<file path="src/rtl/period_enb_pkg.sv">
// Shared types and elaboration helpers for the multi-channel period enable generator.
package period_enb_pkg;

    typedef enum logic {
        IDLE = 1'b0,
        RUN  = 1'b1
    } chan_state_t;

    // Clocks per base tick; callers guarantee an integer result >= 1.
    function automatic int prescale_count(input int clkfreq_mhz, input int tick_ns);
        return (tick_ns * clkfreq_mhz) / 1000;
    endfunction

    function automatic int ch_idx_w(input int nch);
        return (nch > 1) ? $clog2(nch) : 1;
    endfunction

endpackage

</file>
<file path="src/rtl/period_enb_chan.sv">
// One enable channel: IDLE/RUN control, prescaler, tick counter and active/pending period.
module period_enb_chan
    import period_enb_pkg::*;
#(
    parameter int PW       = 16,
    parameter int PRESCALE = 100
) (
    input  logic          clk,
    input  logic          rst,
    input  logic          clr,
    input  logic          ld,
    input  logic [PW-1:0] ld_period,
    input  logic          ld_oneshot,
    input  logic          start,
    input  logic          stop,
    output logic          enb_out,
    output logic          busy
);

    localparam int PRE_W = (PRESCALE > 1) ? $clog2(PRESCALE) : 1;
    localparam logic [PRE_W-1:0] PRE_MAX = PRE_W'(PRESCALE - 1);

    chan_state_t    state_q, state_d;
    logic [PRE_W-1:0] pre_q, pre_d;
    logic [PW-1:0]  tick_q, tick_d;
    logic [PW-1:0]  per_q, per_d;
    logic           os_q, os_d;
    logic [PW-1:0]  pend_per_q, pend_per_d;
    logic           pend_os_q, pend_os_d;
    logic           pend_vld_q, pend_vld_d;
    logic           pulse_q, pulse_d;
    logic           fin_q, fin_d;

    logic [PW-1:0]  eff_per;
    logic           eff_os;
    logic           eff_vld;
    logic [PW-1:0]  start_per;
    logic           start_os;
    logic           terminal;

    always_comb begin
        state_d    = state_q;
        pre_d      = pre_q;
        tick_d     = tick_q;
        per_d      = per_q;
        os_d       = os_q;
        pend_per_d = pend_per_q;
        pend_os_d  = pend_os_q;
        pend_vld_d = pend_vld_q;
        pulse_d    = 1'b0;
        fin_d      = 1'b0;

        // A load on this very edge is the freshest value and takes priority over stored pending.
        eff_per   = ld ? ld_period  : pend_per_q;
        eff_os    = ld ? ld_oneshot : pend_os_q;
        eff_vld   = ld | pend_vld_q;
        start_per = eff_vld ? eff_per : per_q;
        start_os  = eff_vld ? eff_os  : os_q;
        terminal  = (state_q == RUN) && (pre_q == PRE_MAX) && (tick_q == per_q - PW'(1));

        if (ld) begin
            if (state_q == IDLE) begin
                per_d      = ld_period;
                os_d       = ld_oneshot;
                pend_vld_d = 1'b0;
            end else begin
                pend_per_d = ld_period;
                pend_os_d  = ld_oneshot;
                pend_vld_d = 1'b1;
            end
        end

        if (clr || stop) begin
            state_d = IDLE;
            pre_d   = '0;
            tick_d  = '0;
        end else if (start) begin
            per_d      = start_per;
            os_d       = start_os;
            pend_vld_d = 1'b0;
            pre_d      = '0;
            tick_d     = '0;
            state_d    = (start_per != '0) ? RUN : IDLE;
        end else if (state_q == RUN) begin
            if (fin_q) begin
                state_d = IDLE;
                pre_d   = '0;
                tick_d  = '0;
            end else if (terminal) begin
                pulse_d = 1'b1;
                pre_d   = '0;
                tick_d  = '0;
                if (eff_vld) begin
                    per_d      = eff_per;
                    os_d       = eff_os;
                    pend_vld_d = 1'b0;
                end
                // Leave RUN one cycle later so busy stays high through the final pulse.
                fin_d = os_q | (eff_vld & (eff_per == '0));
            end else if (pre_q == PRE_MAX) begin
                pre_d  = '0;
                tick_d = tick_q + PW'(1);
            end else begin
                pre_d = pre_q + PRE_W'(1);
            end
        end
    end

    always_ff @(posedge clk) begin
        if (rst) begin
            state_q    <= IDLE;
            pre_q      <= '0;
            tick_q     <= '0;
            per_q      <= '0;
            os_q       <= 1'b0;
            pend_per_q <= '0;
            pend_os_q  <= 1'b0;
            pend_vld_q <= 1'b0;
            pulse_q    <= 1'b0;
            fin_q      <= 1'b0;
        end else begin
            state_q    <= state_d;
            pre_q      <= pre_d;
            tick_q     <= tick_d;
            per_q      <= per_d;
            os_q       <= os_d;
            pend_per_q <= pend_per_d;
            pend_os_q  <= pend_os_d;
            pend_vld_q <= pend_vld_d;
            pulse_q    <= pulse_d;
            fin_q      <= fin_d;
        end
    end

    assign enb_out = pulse_q;
    assign busy    = (state_q == RUN);

endmodule

</file>
<file path="src/rtl/period_enb_multi.sv">
// NCH independent runtime-programmable enable generators sharing one load port.
module period_enb_multi
    import period_enb_pkg::*;
#(
    parameter int NCH         = 4,
    parameter int PW          = 16,
    parameter int CLKFREQ_MHZ = 100,
    parameter int TICK_NS     = 1000
) (
    input  logic                       clk,
    input  logic                       rst,
    input  logic                       clr,
    input  logic                       ld,
    input  logic [ch_idx_w(NCH)-1:0]   ld_ch,
    input  logic [PW-1:0]              ld_period,
    input  logic                       ld_oneshot,
    input  logic [NCH-1:0]             start,
    input  logic [NCH-1:0]             stop,
    output logic [NCH-1:0]             enb_out,
    output logic [NCH-1:0]             busy
);

    localparam int CH_IDX_W = ch_idx_w(NCH);
    localparam int PRESCALE = prescale_count(CLKFREQ_MHZ, TICK_NS);

    logic [NCH-1:0] ld_hit;

    // Indices at or beyond NCH match no channel, so such loads fall away.
    generate
        for (genvar gi = 0; gi < NCH; gi++) begin : g_chan
            assign ld_hit[gi] = ld && (ld_ch == CH_IDX_W'(gi));

            period_enb_chan #(
                .PW       (PW),
                .PRESCALE (PRESCALE)
            ) u_chan (
                .clk        (clk),
                .rst        (rst),
                .clr        (clr),
                .ld         (ld_hit[gi]),
                .ld_period  (ld_period),
                .ld_oneshot (ld_oneshot),
                .start      (start[gi]),
                .stop       (stop[gi]),
                .enb_out    (enb_out[gi]),
                .busy       (busy[gi])
            );
        end
    endgenerate

endmodule
</file>
<file path="config.mk">
export PLATFORM = asap7
export DESIGN_NAME = period_enb_multi
export DESIGN_NICKNAME = d
export VERILOG_FILES = /design/src/rtl/period_enb_pkg.sv /design/src/rtl/period_enb_chan.sv /design/src/rtl/period_enb_multi.sv
export SDC_FILE = /design/constraint.sdc
export NUM_CORES = 1
export LEC_CHECK = 0
export BUFFER_PORTS_ARGS = -buffer_cell BUFx2_ASAP7_75t_R
export CELL_PAD_IN_SITES_DETAIL_PLACEMENT = 1
export CELL_PAD_IN_SITES_GLOBAL_PLACEMENT = 1
export CORE_MARGIN = 3
export CORE_UTILIZATION = 35
export CORNER = WC
export CTS_CLUSTER_SIZE = 20
export DETAILED_ROUTE_END_ITERATION = 8
export PLACE_DENSITY = 0.76
export SLEW_MARGIN = 30
export SYNTH_ARGS = -nofsm -noshare
export SYNTH_HDL_FRONTEND = slang
export SYNTH_SLANG_ARGS = --single-unit
</file>
<file path="constraint.sdc">
# times in ps, capacitances in fF
create_clock -name clk -period 615 [get_ports clk]
set_clock_uncertainty 5 [all_clocks]
set_input_delay 153.75 -clock clk [delete_from_list [all_inputs] [get_ports clk]]
set_output_delay 153.75 -clock clk [all_outputs]
set_load 5 [all_outputs]
</file>
==> flow_metrics.tcl, run 1 <==
set metrics [dict create \
    drc_errors 0 \
    num_rows 99 \
    grt_overflow_total 0 \
    synthFlopType "DFFHQNx1" \
    crit_path_end_kind "register" \
    clockRootBuffer "BUFx8" \
    violations "setup timing" \
    required_ps 721 \
    vias_per_cell 7.97 \
    maxSlewViolCount 0 \
    synth_cell_types 45 \
    grt_pass1_wl_um 9800 \
    p_leak_uw 3.87 \
    ant_nets 0 \
    grt_start_max_net_pins 54 \
    die_area_um2 1090 \
    hold_path_class "input pin to register" \
    yosysSeqAreaShare 0.279 \
    fill_cells 4432 \
    final_cell_count_no_fill 2502 \
    grt_pass1_vias 18500 \
    dieHeight_um 33.0 \
    fp.dieW_um 33.0 \
    fin_area_um2 279 \
    cp-start-kind "register" \
    relSlewSlack 0.460 \
    max_cap_violations 0 \
    hold_ws_ps 73.3 \
    tns_ps -118 \
    io_pins 39 \
    worst_slew_pin_slew_ps 173 \
    synth_seq_cells 244 \
    route.vias.total 19900 \
    antenna_cells 0 \
    clk_pin_slew_ps 23 \
    hold_viol 0 \
    dpl_cell_area_um2 267 \
    start_util 0.354 \
    place_hpwl_um 4770 \
    dp.cells 2435 \
    cts_tree "built" \
    ctsHtreeMaxLevel 1 \
    core_region_area_um2 720 \
    wl_m3_um 3310 \
    drive_gt1_frac 0.437 \
    clock_sinks 244 \
    ctsHoldBuffers 0 \
    portBuffers 38 \
    cts_buffers 17 \
    yosys-top-cells-count "244 x DFFHQNx1, 232 x BUFx2, 207 x NAND2x1" \
    ff_latch_area_um2 71.2 \
    crit_arrival_ps 735 \
    wire_per_inst_um 2.62 \
    wl_m4_um 507 \
    syn_inst 2143 \
    synth.most_common_cell "DFFHQNx1" \
    synth.avg_cell_area_um2 0.119 \
    synth_top_area_cell "DFFHQNx1" \
    drt_iter0_markers 450 \
    drt-total-wl_um 6560 \
    fmax_mhz 1590 \
    status "finished, violations left" \
    worstPathMaxFanout 5 \
    grt_use_total 0.0680 \
    rsz0062_at_grt "true" \
    multi_input_area_um2 161 \
    synthArstFlopShare 0 \
    first_pass_iters 4 \
    synth_fp_nets 2174 \
    powerDensity_nw_per_um2 3350 \
    place_congestion 0.580 \
    yosys_warnings 1 \
    ys_top_cells_by_area "DFFHQNx1 28%, OA211x2 8.1%, NAND2x1 7.1%" \
    finalCritPeriodShare 1.02 \
    syn_to_final_growth_pct 9.39 \
    routedLengthm2_um 2600 \
    synth.top_cell.area_share 0.279 \
    fin_ws_ps -14.1 \
    worstSetupPathType "register to register" \
    insertion_delay_ps 128 \
    setup-violations-final 23 \
    irDropWorstVdd_mv 1.61 \
    clock_path_buffers 3 \
    min_period_ps 629 \
    syn-cell-area_um2 255 \
    final_nets 2275 \
]
## metal layers
metal,share of wire,global-route usage,vias to the layer above
M4,0.077,0.0107,73
M7,0,0,-
M1,-,-,7677
M5,0.022,0.0113,0
M3,0.50,0.146,842
M2,0.40,0.159,11300
M6,0,0,0
## flip-flops by register name, summed over array words and instances (netlist names)
signal and flops:
g_chan.u_chan.pre_q 28, g_chan.u_chan.enb_out 4, g_chan.u_chan.fin_q 4, g_chan.u_chan.busy 4
g_chan.u_chan.tick_q 64, g_chan.u_chan.pend_vld_q 4, g_chan.u_chan.pend_os_q 4, g_chan.u_chan.per_q 64
g_chan.u_chan.pend_per_q 64, g_chan.u_chan.os_q 4
## cell type report
class                      instances  share of cell area
timing repair buffer             324              0.0935
clock buffer                      27              0.0234
inverter                         150              0.0239
tap                              248              0.0259
clock inverter                     2            0.000785
multi-input combinational       1507               0.577
sequential                       244               0.255
## metrics by stage
step                total power, µW  setup slack [ps]   util
floorplan                       582             -49.6      -
global placement                617             -19.7  0.371
detailed placement              620             -24.6  0.371
CTS                             926             -8.89  0.381
global route                    956             -25.2  0.387
finish                          933             -14.1  0.387
## layout by cell type (no fill, tap or decap), types with 4 or more instances in the layout
cell type and count:
AND3x2 5, BUFx4f 7, DFFHQNx1 244, AND5x1 17
OA31x2 17, BUFx6f 22, OR2x2 49, OAI21x1 29
BUFx10 4, AOI21x1 15, NAND3x1 10, AO22x1 8
OA21x2 147, AND3x1 117, XOR2x2 34, NAND2x1 206
AND5x2 7, INVx1 146, OR3x1 84, AND2x2 93
OR5x1 22, XNOR2x2 54, NOR3x1 9, BUFx16f 14
BUFx3 33, AO21x1 177, OR4x1 42, AO32x1 9
BUFx2 264, AO31x2 20, NOR2x1 76, OA211x2 178
OAI22x1 5, NOR2x2 5, AND4x1 41
## logic make-up (layout without fill, tap and decap cells)
logic type	Yosys count	in the layout	share of synthesized area
xor gates and xnor gates	89	89	0.0561
buffers and inverters	400	503	0.0990
DFF	244	244	0.279
AOI/OAI and AO/OA	615	621	0.274
and+or+nand+nor	795	797	0.292
## what timing repair did
action	CTS	global route
pin swaps	4	67
endpoints found under the hold margin	0	0
setup buffers	6	21
cloned	3	8
setup endpoints to repair	45	104
resized for setup	2	46
## final timing paths
check	start	end	slack, ps	depth (start not counted)
worst max-delay path	g_chan[2].u_chan.per_q[2]	g_chan[2].u_chan.os_q	-14	9
worst min-delay path	rst	g_chan[1].u_chan.pend_vld_q	73	2
worst max register to register	g_chan[2].u_chan.per_q[2]	g_chan[2].u_chan.os_q	-14	9
worst min register to register	g_chan[1].u_chan.os_q	g_chan[1].u_chan.fin_q	76	1
## power by group
group / leakage (µW) / internal [µW] / switching (µW)
combinational: 3.11 / 120 / 106
sequential: 0.622 / 382 / 9.07
clock: 0.141 / 172 / 142
total: 3.87 / 673 / 256
## critical path: stages (launching register included)
cell and delay, ps:
DFFHQNx1 106, AND5x2 83, AND3x1 47, XNOR2x2 58
OR5x1 80, OR3x1 67, BUFx3 42, OR4x1 62
NAND2x1 19, OA211x2 41
No activity file was read; power rests on OpenSTA's default activity.
==> run 2, diff against run 1 <==
==> constraint.sdc (replaced) <==
# times in ps, capacitances in fF
create_clock -name clk -period 615 [get_ports clk]
set_clock_uncertainty 5 [all_clocks]
set_input_delay 30.75 -clock clk [delete_from_list [all_inputs] [get_ports clk]]
set_output_delay 30.75 -clock clk [all_outputs]
set_load 5 [all_outputs]
==> flow_metrics.tcl, run 2 (synthesis results as in run 1) <==
set metrics [dict create \
    dpl_cell_area_um2 260 \
    insertion_delay_ps 127 \
    power_uw 962 \
    violations "setup timing" \
    hold_ws_ps 7.68 \
    grt_start_max_net_pins 51 \
    cpPeakStageDelay_ps 87 \
    crit_chain "OR4x1 -> OA31x2 -> OR5x2 -> OR5x2 -> OR4x2 -> OR5x1 -> XOR2x2 -> AND2x4" \
    ctsHtreeMaxLevel 1 \
    grt_use_total 0.0674 \
    worstSetupPathType "register to register" \
    num_rows 99 \
    irDropWorstVdd_mv 1.55 \
    drive_gt1_frac 0.423 \
    status "finished, violations left" \
    dieHeight_um 33.0 \
    cp-start-kind "register" \
    cts_buffers 18 \
    place_congestion 0.573 \
    layout_common_cells "244 x DFFHQNx1, 226 x BUFx2, 206 x NAND2x1" \
    grt_pass1_vias 18400 \
    finalCritPeriodShare 1.03 \
    critPathLaunch "g_chan[1].u_chan.pre_q[1]" \
    drc_errors 0 \
    clk_pin_slew_ps 25 \
    place_hpwl_um 4580 \
    relSlewSlack 0.413 \
    fmax_mhz 1570 \
    drt_iter0_markers 436 \
    utilization 0.383 \
    hold_path_class "input pin to register" \
    portBuffers 38 \
    drt-total-wl_um 6500 \
    route.vias.total 20000 \
    max_cap_violations 0 \
    clock_path_buffers 3 \
    crit_arrival_ps 731 \
    rsz0062_at_grt "true" \
    clockRootBuffer "BUFx8" \
    core_region_area_um2 720 \
    powerDensity_nw_per_um2 3490 \
    worstPathMaxFanout 4 \
    crit_top_cell "OR5x2" \
    fin_area_um2 276 \
    p_leak_uw 3.82 \
    crit_path_end_kind "register" \
    cts_tree "built" \
    antenna_cells 0 \
    setup-violations-final 25 \
    required_ps 711 \
    ant_nets 0 \
    fp.dieW_um 33.0 \
    clock_sinks 244 \
    maxSlewViolCount 0 \
    timing.rr.start "g_chan[1].u_chan.pre_q[1]" \
    syn_to_final_growth_pct 8.14 \
    final_nets 2231 \
    grt_overflow_total 0 \
    wire_per_inst_um 2.64 \
    worst_slew_pin_slew_ps 188 \
    critical-path-top-delay-family "simple AND/OR/NAND/NOR gates" \
    grt_pass1_wl_um 9740 \
    die_area_um2 1090 \
    min_period_ps 635 \
    cpMaxStageDelayCell "OR5x2" \
    fin_ws_ps -20.4 \
    crit_buf_inv 0 \
    vias_per_cell 8.11 \
    top_regs "g_chan.u_chan.pend_per_q (64), g_chan.u_chan.per_q (64), g_chan.u_chan.tick_q (64)" \
    hold_viol 0 \
    first_pass_iters 4 \
    worstHoldStart "start[1]" \
    io_pins 39 \
    start_util 0.354 \
    final_common_cell "DFFHQNx1" \
]
[run 2: changes by cell type in the layout (fill, tap and decap cells not counted), sizes merged]
cell	delta
INV	+2
OA21	+1
BUF	-46
[run 2: layout make-up]
cell class / instances / area [µm²]
inverters: 150 / 6.63
fillers: 4337 / 445
clock buffers: 27 / 7.63
clock inverters: 4 / 0.292
repair buffers: 278 / 22.3
multi-input cells: 1508 / 160
well taps: 248 / 7.23
flip-flops and latches: 244 / 71.2
[run 2: report_power, final]
part / internal (µW) / switching (µW)
logic: 112 / 103
clock network: 207 / 145
registers: 382 / 8.82
total: 702 / 257
[run 2: repair_timing]
action	in CTS	in global routing
setup buffers	4	22
cloned	3	10
hold buffers	26	0
endpoints found under the hold margin	70	0
gates resized for setup	2	40
pin swaps	3	33
endpoints found under the setup margin	47	106
[run 2: tightest hold or removal path: stages]
cell and delay, ps:
BUFx2 24, BUFx2 57, OA31x2 45
[run 2: through the flow]
step / setup slack (ps) / cells / TNS, ps
global route: -29.7 / 2459 / -607
finish: -20.4 / 2459 / -164
floorplan: -49.6 / 2143 / -509
global placement: -13.4 / 2359 / -165
detailed placement: -24.7 / 2359 / -431
CTS: -20.0 / 2423 / -73.6
[run 2: final timing paths]
check                                                   end  slack [ps]  cells past startpoint
worst max register to register  g_chan[1].u_chan.tick_q[15]         -20                      8
worst min register to register       g_chan[1].u_chan.fin_q          74                      1
worst min-delay path              g_chan[1].u_chan.per_q[8]           8                      3
worst max-delay path            g_chan[1].u_chan.tick_q[15]         -20                      8
[run 2: routing by layer]
layer	vias up	track usage	wire length, µm
M1	7593	-	-
M7	-	0	0
M4	81	0.0123	557
M3	957	0.146	3340
M5	0	0.0106	125
M6	0	0	0
M2	11300	0.154	2480
==> run 3, diff against run 2 <==
clock period = 530 ps   (was 615 ps; I/O delays follow)
==> flow_metrics.tcl, run 3 (synthesis results as in run 1) <==
set metrics [dict create \
    relSlewSlack 0.310 \
    p_leak_uw 4.13 \
    place_hpwl_um 4850 \
    min_period_ps 630 \
    grt_use_total 0.0699 \
    ant_nets 0 \
    powerDensity_nw_per_um2 3720 \
    grt_overflow_total 0 \
    layout_common_cells "349 x BUFx2, 244 x DFFHQNx1, 206 x NAND2x1" \
    vias_per_cell 7.80 \
    clk_pin_slew_ps 22 \
    final_common_cell "BUFx2" \
    grt_pass1_vias 19100 \
    hold_path_class "input pin to register" \
    cpMaxStageDelayCell "DFFHQNx1" \
    fmax_mhz 1590 \
    crit_chain "BUFx3 -> XNOR2x2 -> OA211x2 -> AO211x2 -> OR5x1 -> OR3x1 -> BUFx3 -> OR4x1 -> NAND2x1 -> OA211x2" \
    final_cell_count_no_fill 2618 \
    die_area_um2 1090 \
    worst_slew_pin_slew_ps 221 \
    first_pass_iters 4 \
    portBuffers 38 \
    dp.cells 2521 \
    top_regs "g_chan.u_chan.pend_per_q (64), g_chan.u_chan.per_q (64), g_chan.u_chan.tick_q (64)" \
    io_pins 39 \
    worstHoldPathCells 3 \
    clock_sinks 244 \
    grt_pass1_wl_um 10100 \
    fin_ws_ps -100 \
    clock_path_buffers 3 \
    crit_path_end_kind "register" \
    drc_errors 0 \
    cts_buffers 17 \
    worstPathMaxFanout 5 \
    antenna_cells 0 \
    cpPeakStageDelay_ps 104 \
    drt-total-wl_um 6640 \
    worst-r2r-cell-count 10 \
    violations "setup timing" \
    irDropWorstVdd_mv 2.77 \
    hold_viol 0 \
    tns_ps -9627 \
    crit_arrival_ps 731 \
    grt_start_max_net_pins 60 \
    syn_to_final_growth_pct 13.4 \
    maxSlewViolCount 0 \
    worstSetupPathType "register to register" \
    fp.dieW_um 33.0 \
    route.vias.total 20400 \
    start_util 0.354 \
    required_ps 631 \
    wire_per_inst_um 2.54 \
    core_region_area_um2 720 \
    drive_gt1_frac 0.466 \
    dieHeight_um 33.0 \
    ctsHtreeMaxLevel 1 \
    drt_iter0_markers 359 \
    max_cap_violations 0 \
    rsz0062_at_grt "true" \
    power_uw 1070 \
    cp-start-kind "register" \
    place_congestion 0.579 \
    hold_ws_ps 5.16 \
    num_rows 99 \
    insertion_delay_ps 126 \
    setup-violations-final 144 \
    clockRootBuffer "BUFx8" \
    dp_slack_ps -109 \
    finalCritPeriodShare 1.19 \
    final_nets 2391 \
    cts_tree "built" \
    status "finished, violations left" \
]
-- run 3: cell count changes in the layout (fill, tap and decap cells not counted), moves of 3 or more --
cell	delta
BUFx3	+19
AND2x2	-9
BUFx6f	+19
AND3x2	-3
AND2x4	+9
BUFx10	-4
NOR2x2	+6
NOR2x1	-6
BUFx5	+3
BUFx2	+123
-- run 3: worst paths after layout --
path	startpoint	endpoint	slack, ps
min reg2reg	g_chan[1].u_chan.os_q	g_chan[1].u_chan.fin_q	89
max	g_chan[2].u_chan.per_q[3]	g_chan[2].u_chan.os_q	-100
min	ld_period[15]	g_chan[1].u_chan.pend_per_q[15]	5
max reg2reg	g_chan[2].u_chan.per_q[3]	g_chan[2].u_chan.os_q	-100
-- run 3: metrics by stage --
step           area (µm²)  utilization
2_1_floorplan         257            -
3_3_place_gp          274        0.381
3_5_place_dp          274        0.381
4_1_cts               287        0.398
5_1_grt               289        0.401
6_report              289        0.401
-- run 3: final cells by class --
class                           count  area [µm²]
Sequential cell                   244        71.2
Clock inverter                      5       0.437
Fill cell                        4499         431
Clock buffer                       24        5.92
Multi-Input combinational cell   1508         162
Inverter                          150        6.66
Tap cell                          248        7.23
Timing Repair Buffer              439        35.8
-- run 3: what timing repair did --
item                                   in CTS  in global routing
endpoints found under the hold margin      53                  0
resized for setup                          49                 30
setup buffers                              15                 12
cloned                                     11                  2
hold buffers                               29                  0
setup endpoints to repair                 146                146
pin swaps                                  70                 32
-- run 3: per-layer routing --
metal | up-vias | track usage | routed length, µm
M3 | 919 | 0.153 | 3430
M6 | 0 | 0 | 0
M7 | - | 0 | 0
M2 | 11500 | 0.160 | 2580
M4 | 76 | 0.0100 | 478
M1 | 7912 | - | -
M5 | 0 | 0.0109 | 148
-- run 3: where the power goes --
group          internal (µW)  switching (µW)
Sequential               443            9.13
Combinational            146             126
Clock                    184             162
-- run 3: critical path: cells and delay by family, from the launching register on --
kind,cells,cell delay (ps)
and+or+nand+nor,4,226
AOI/OAI and AO/OA,3,134
DFF,1,104
xor gates and xnor gates,1,53
buffers and inverters,2,84
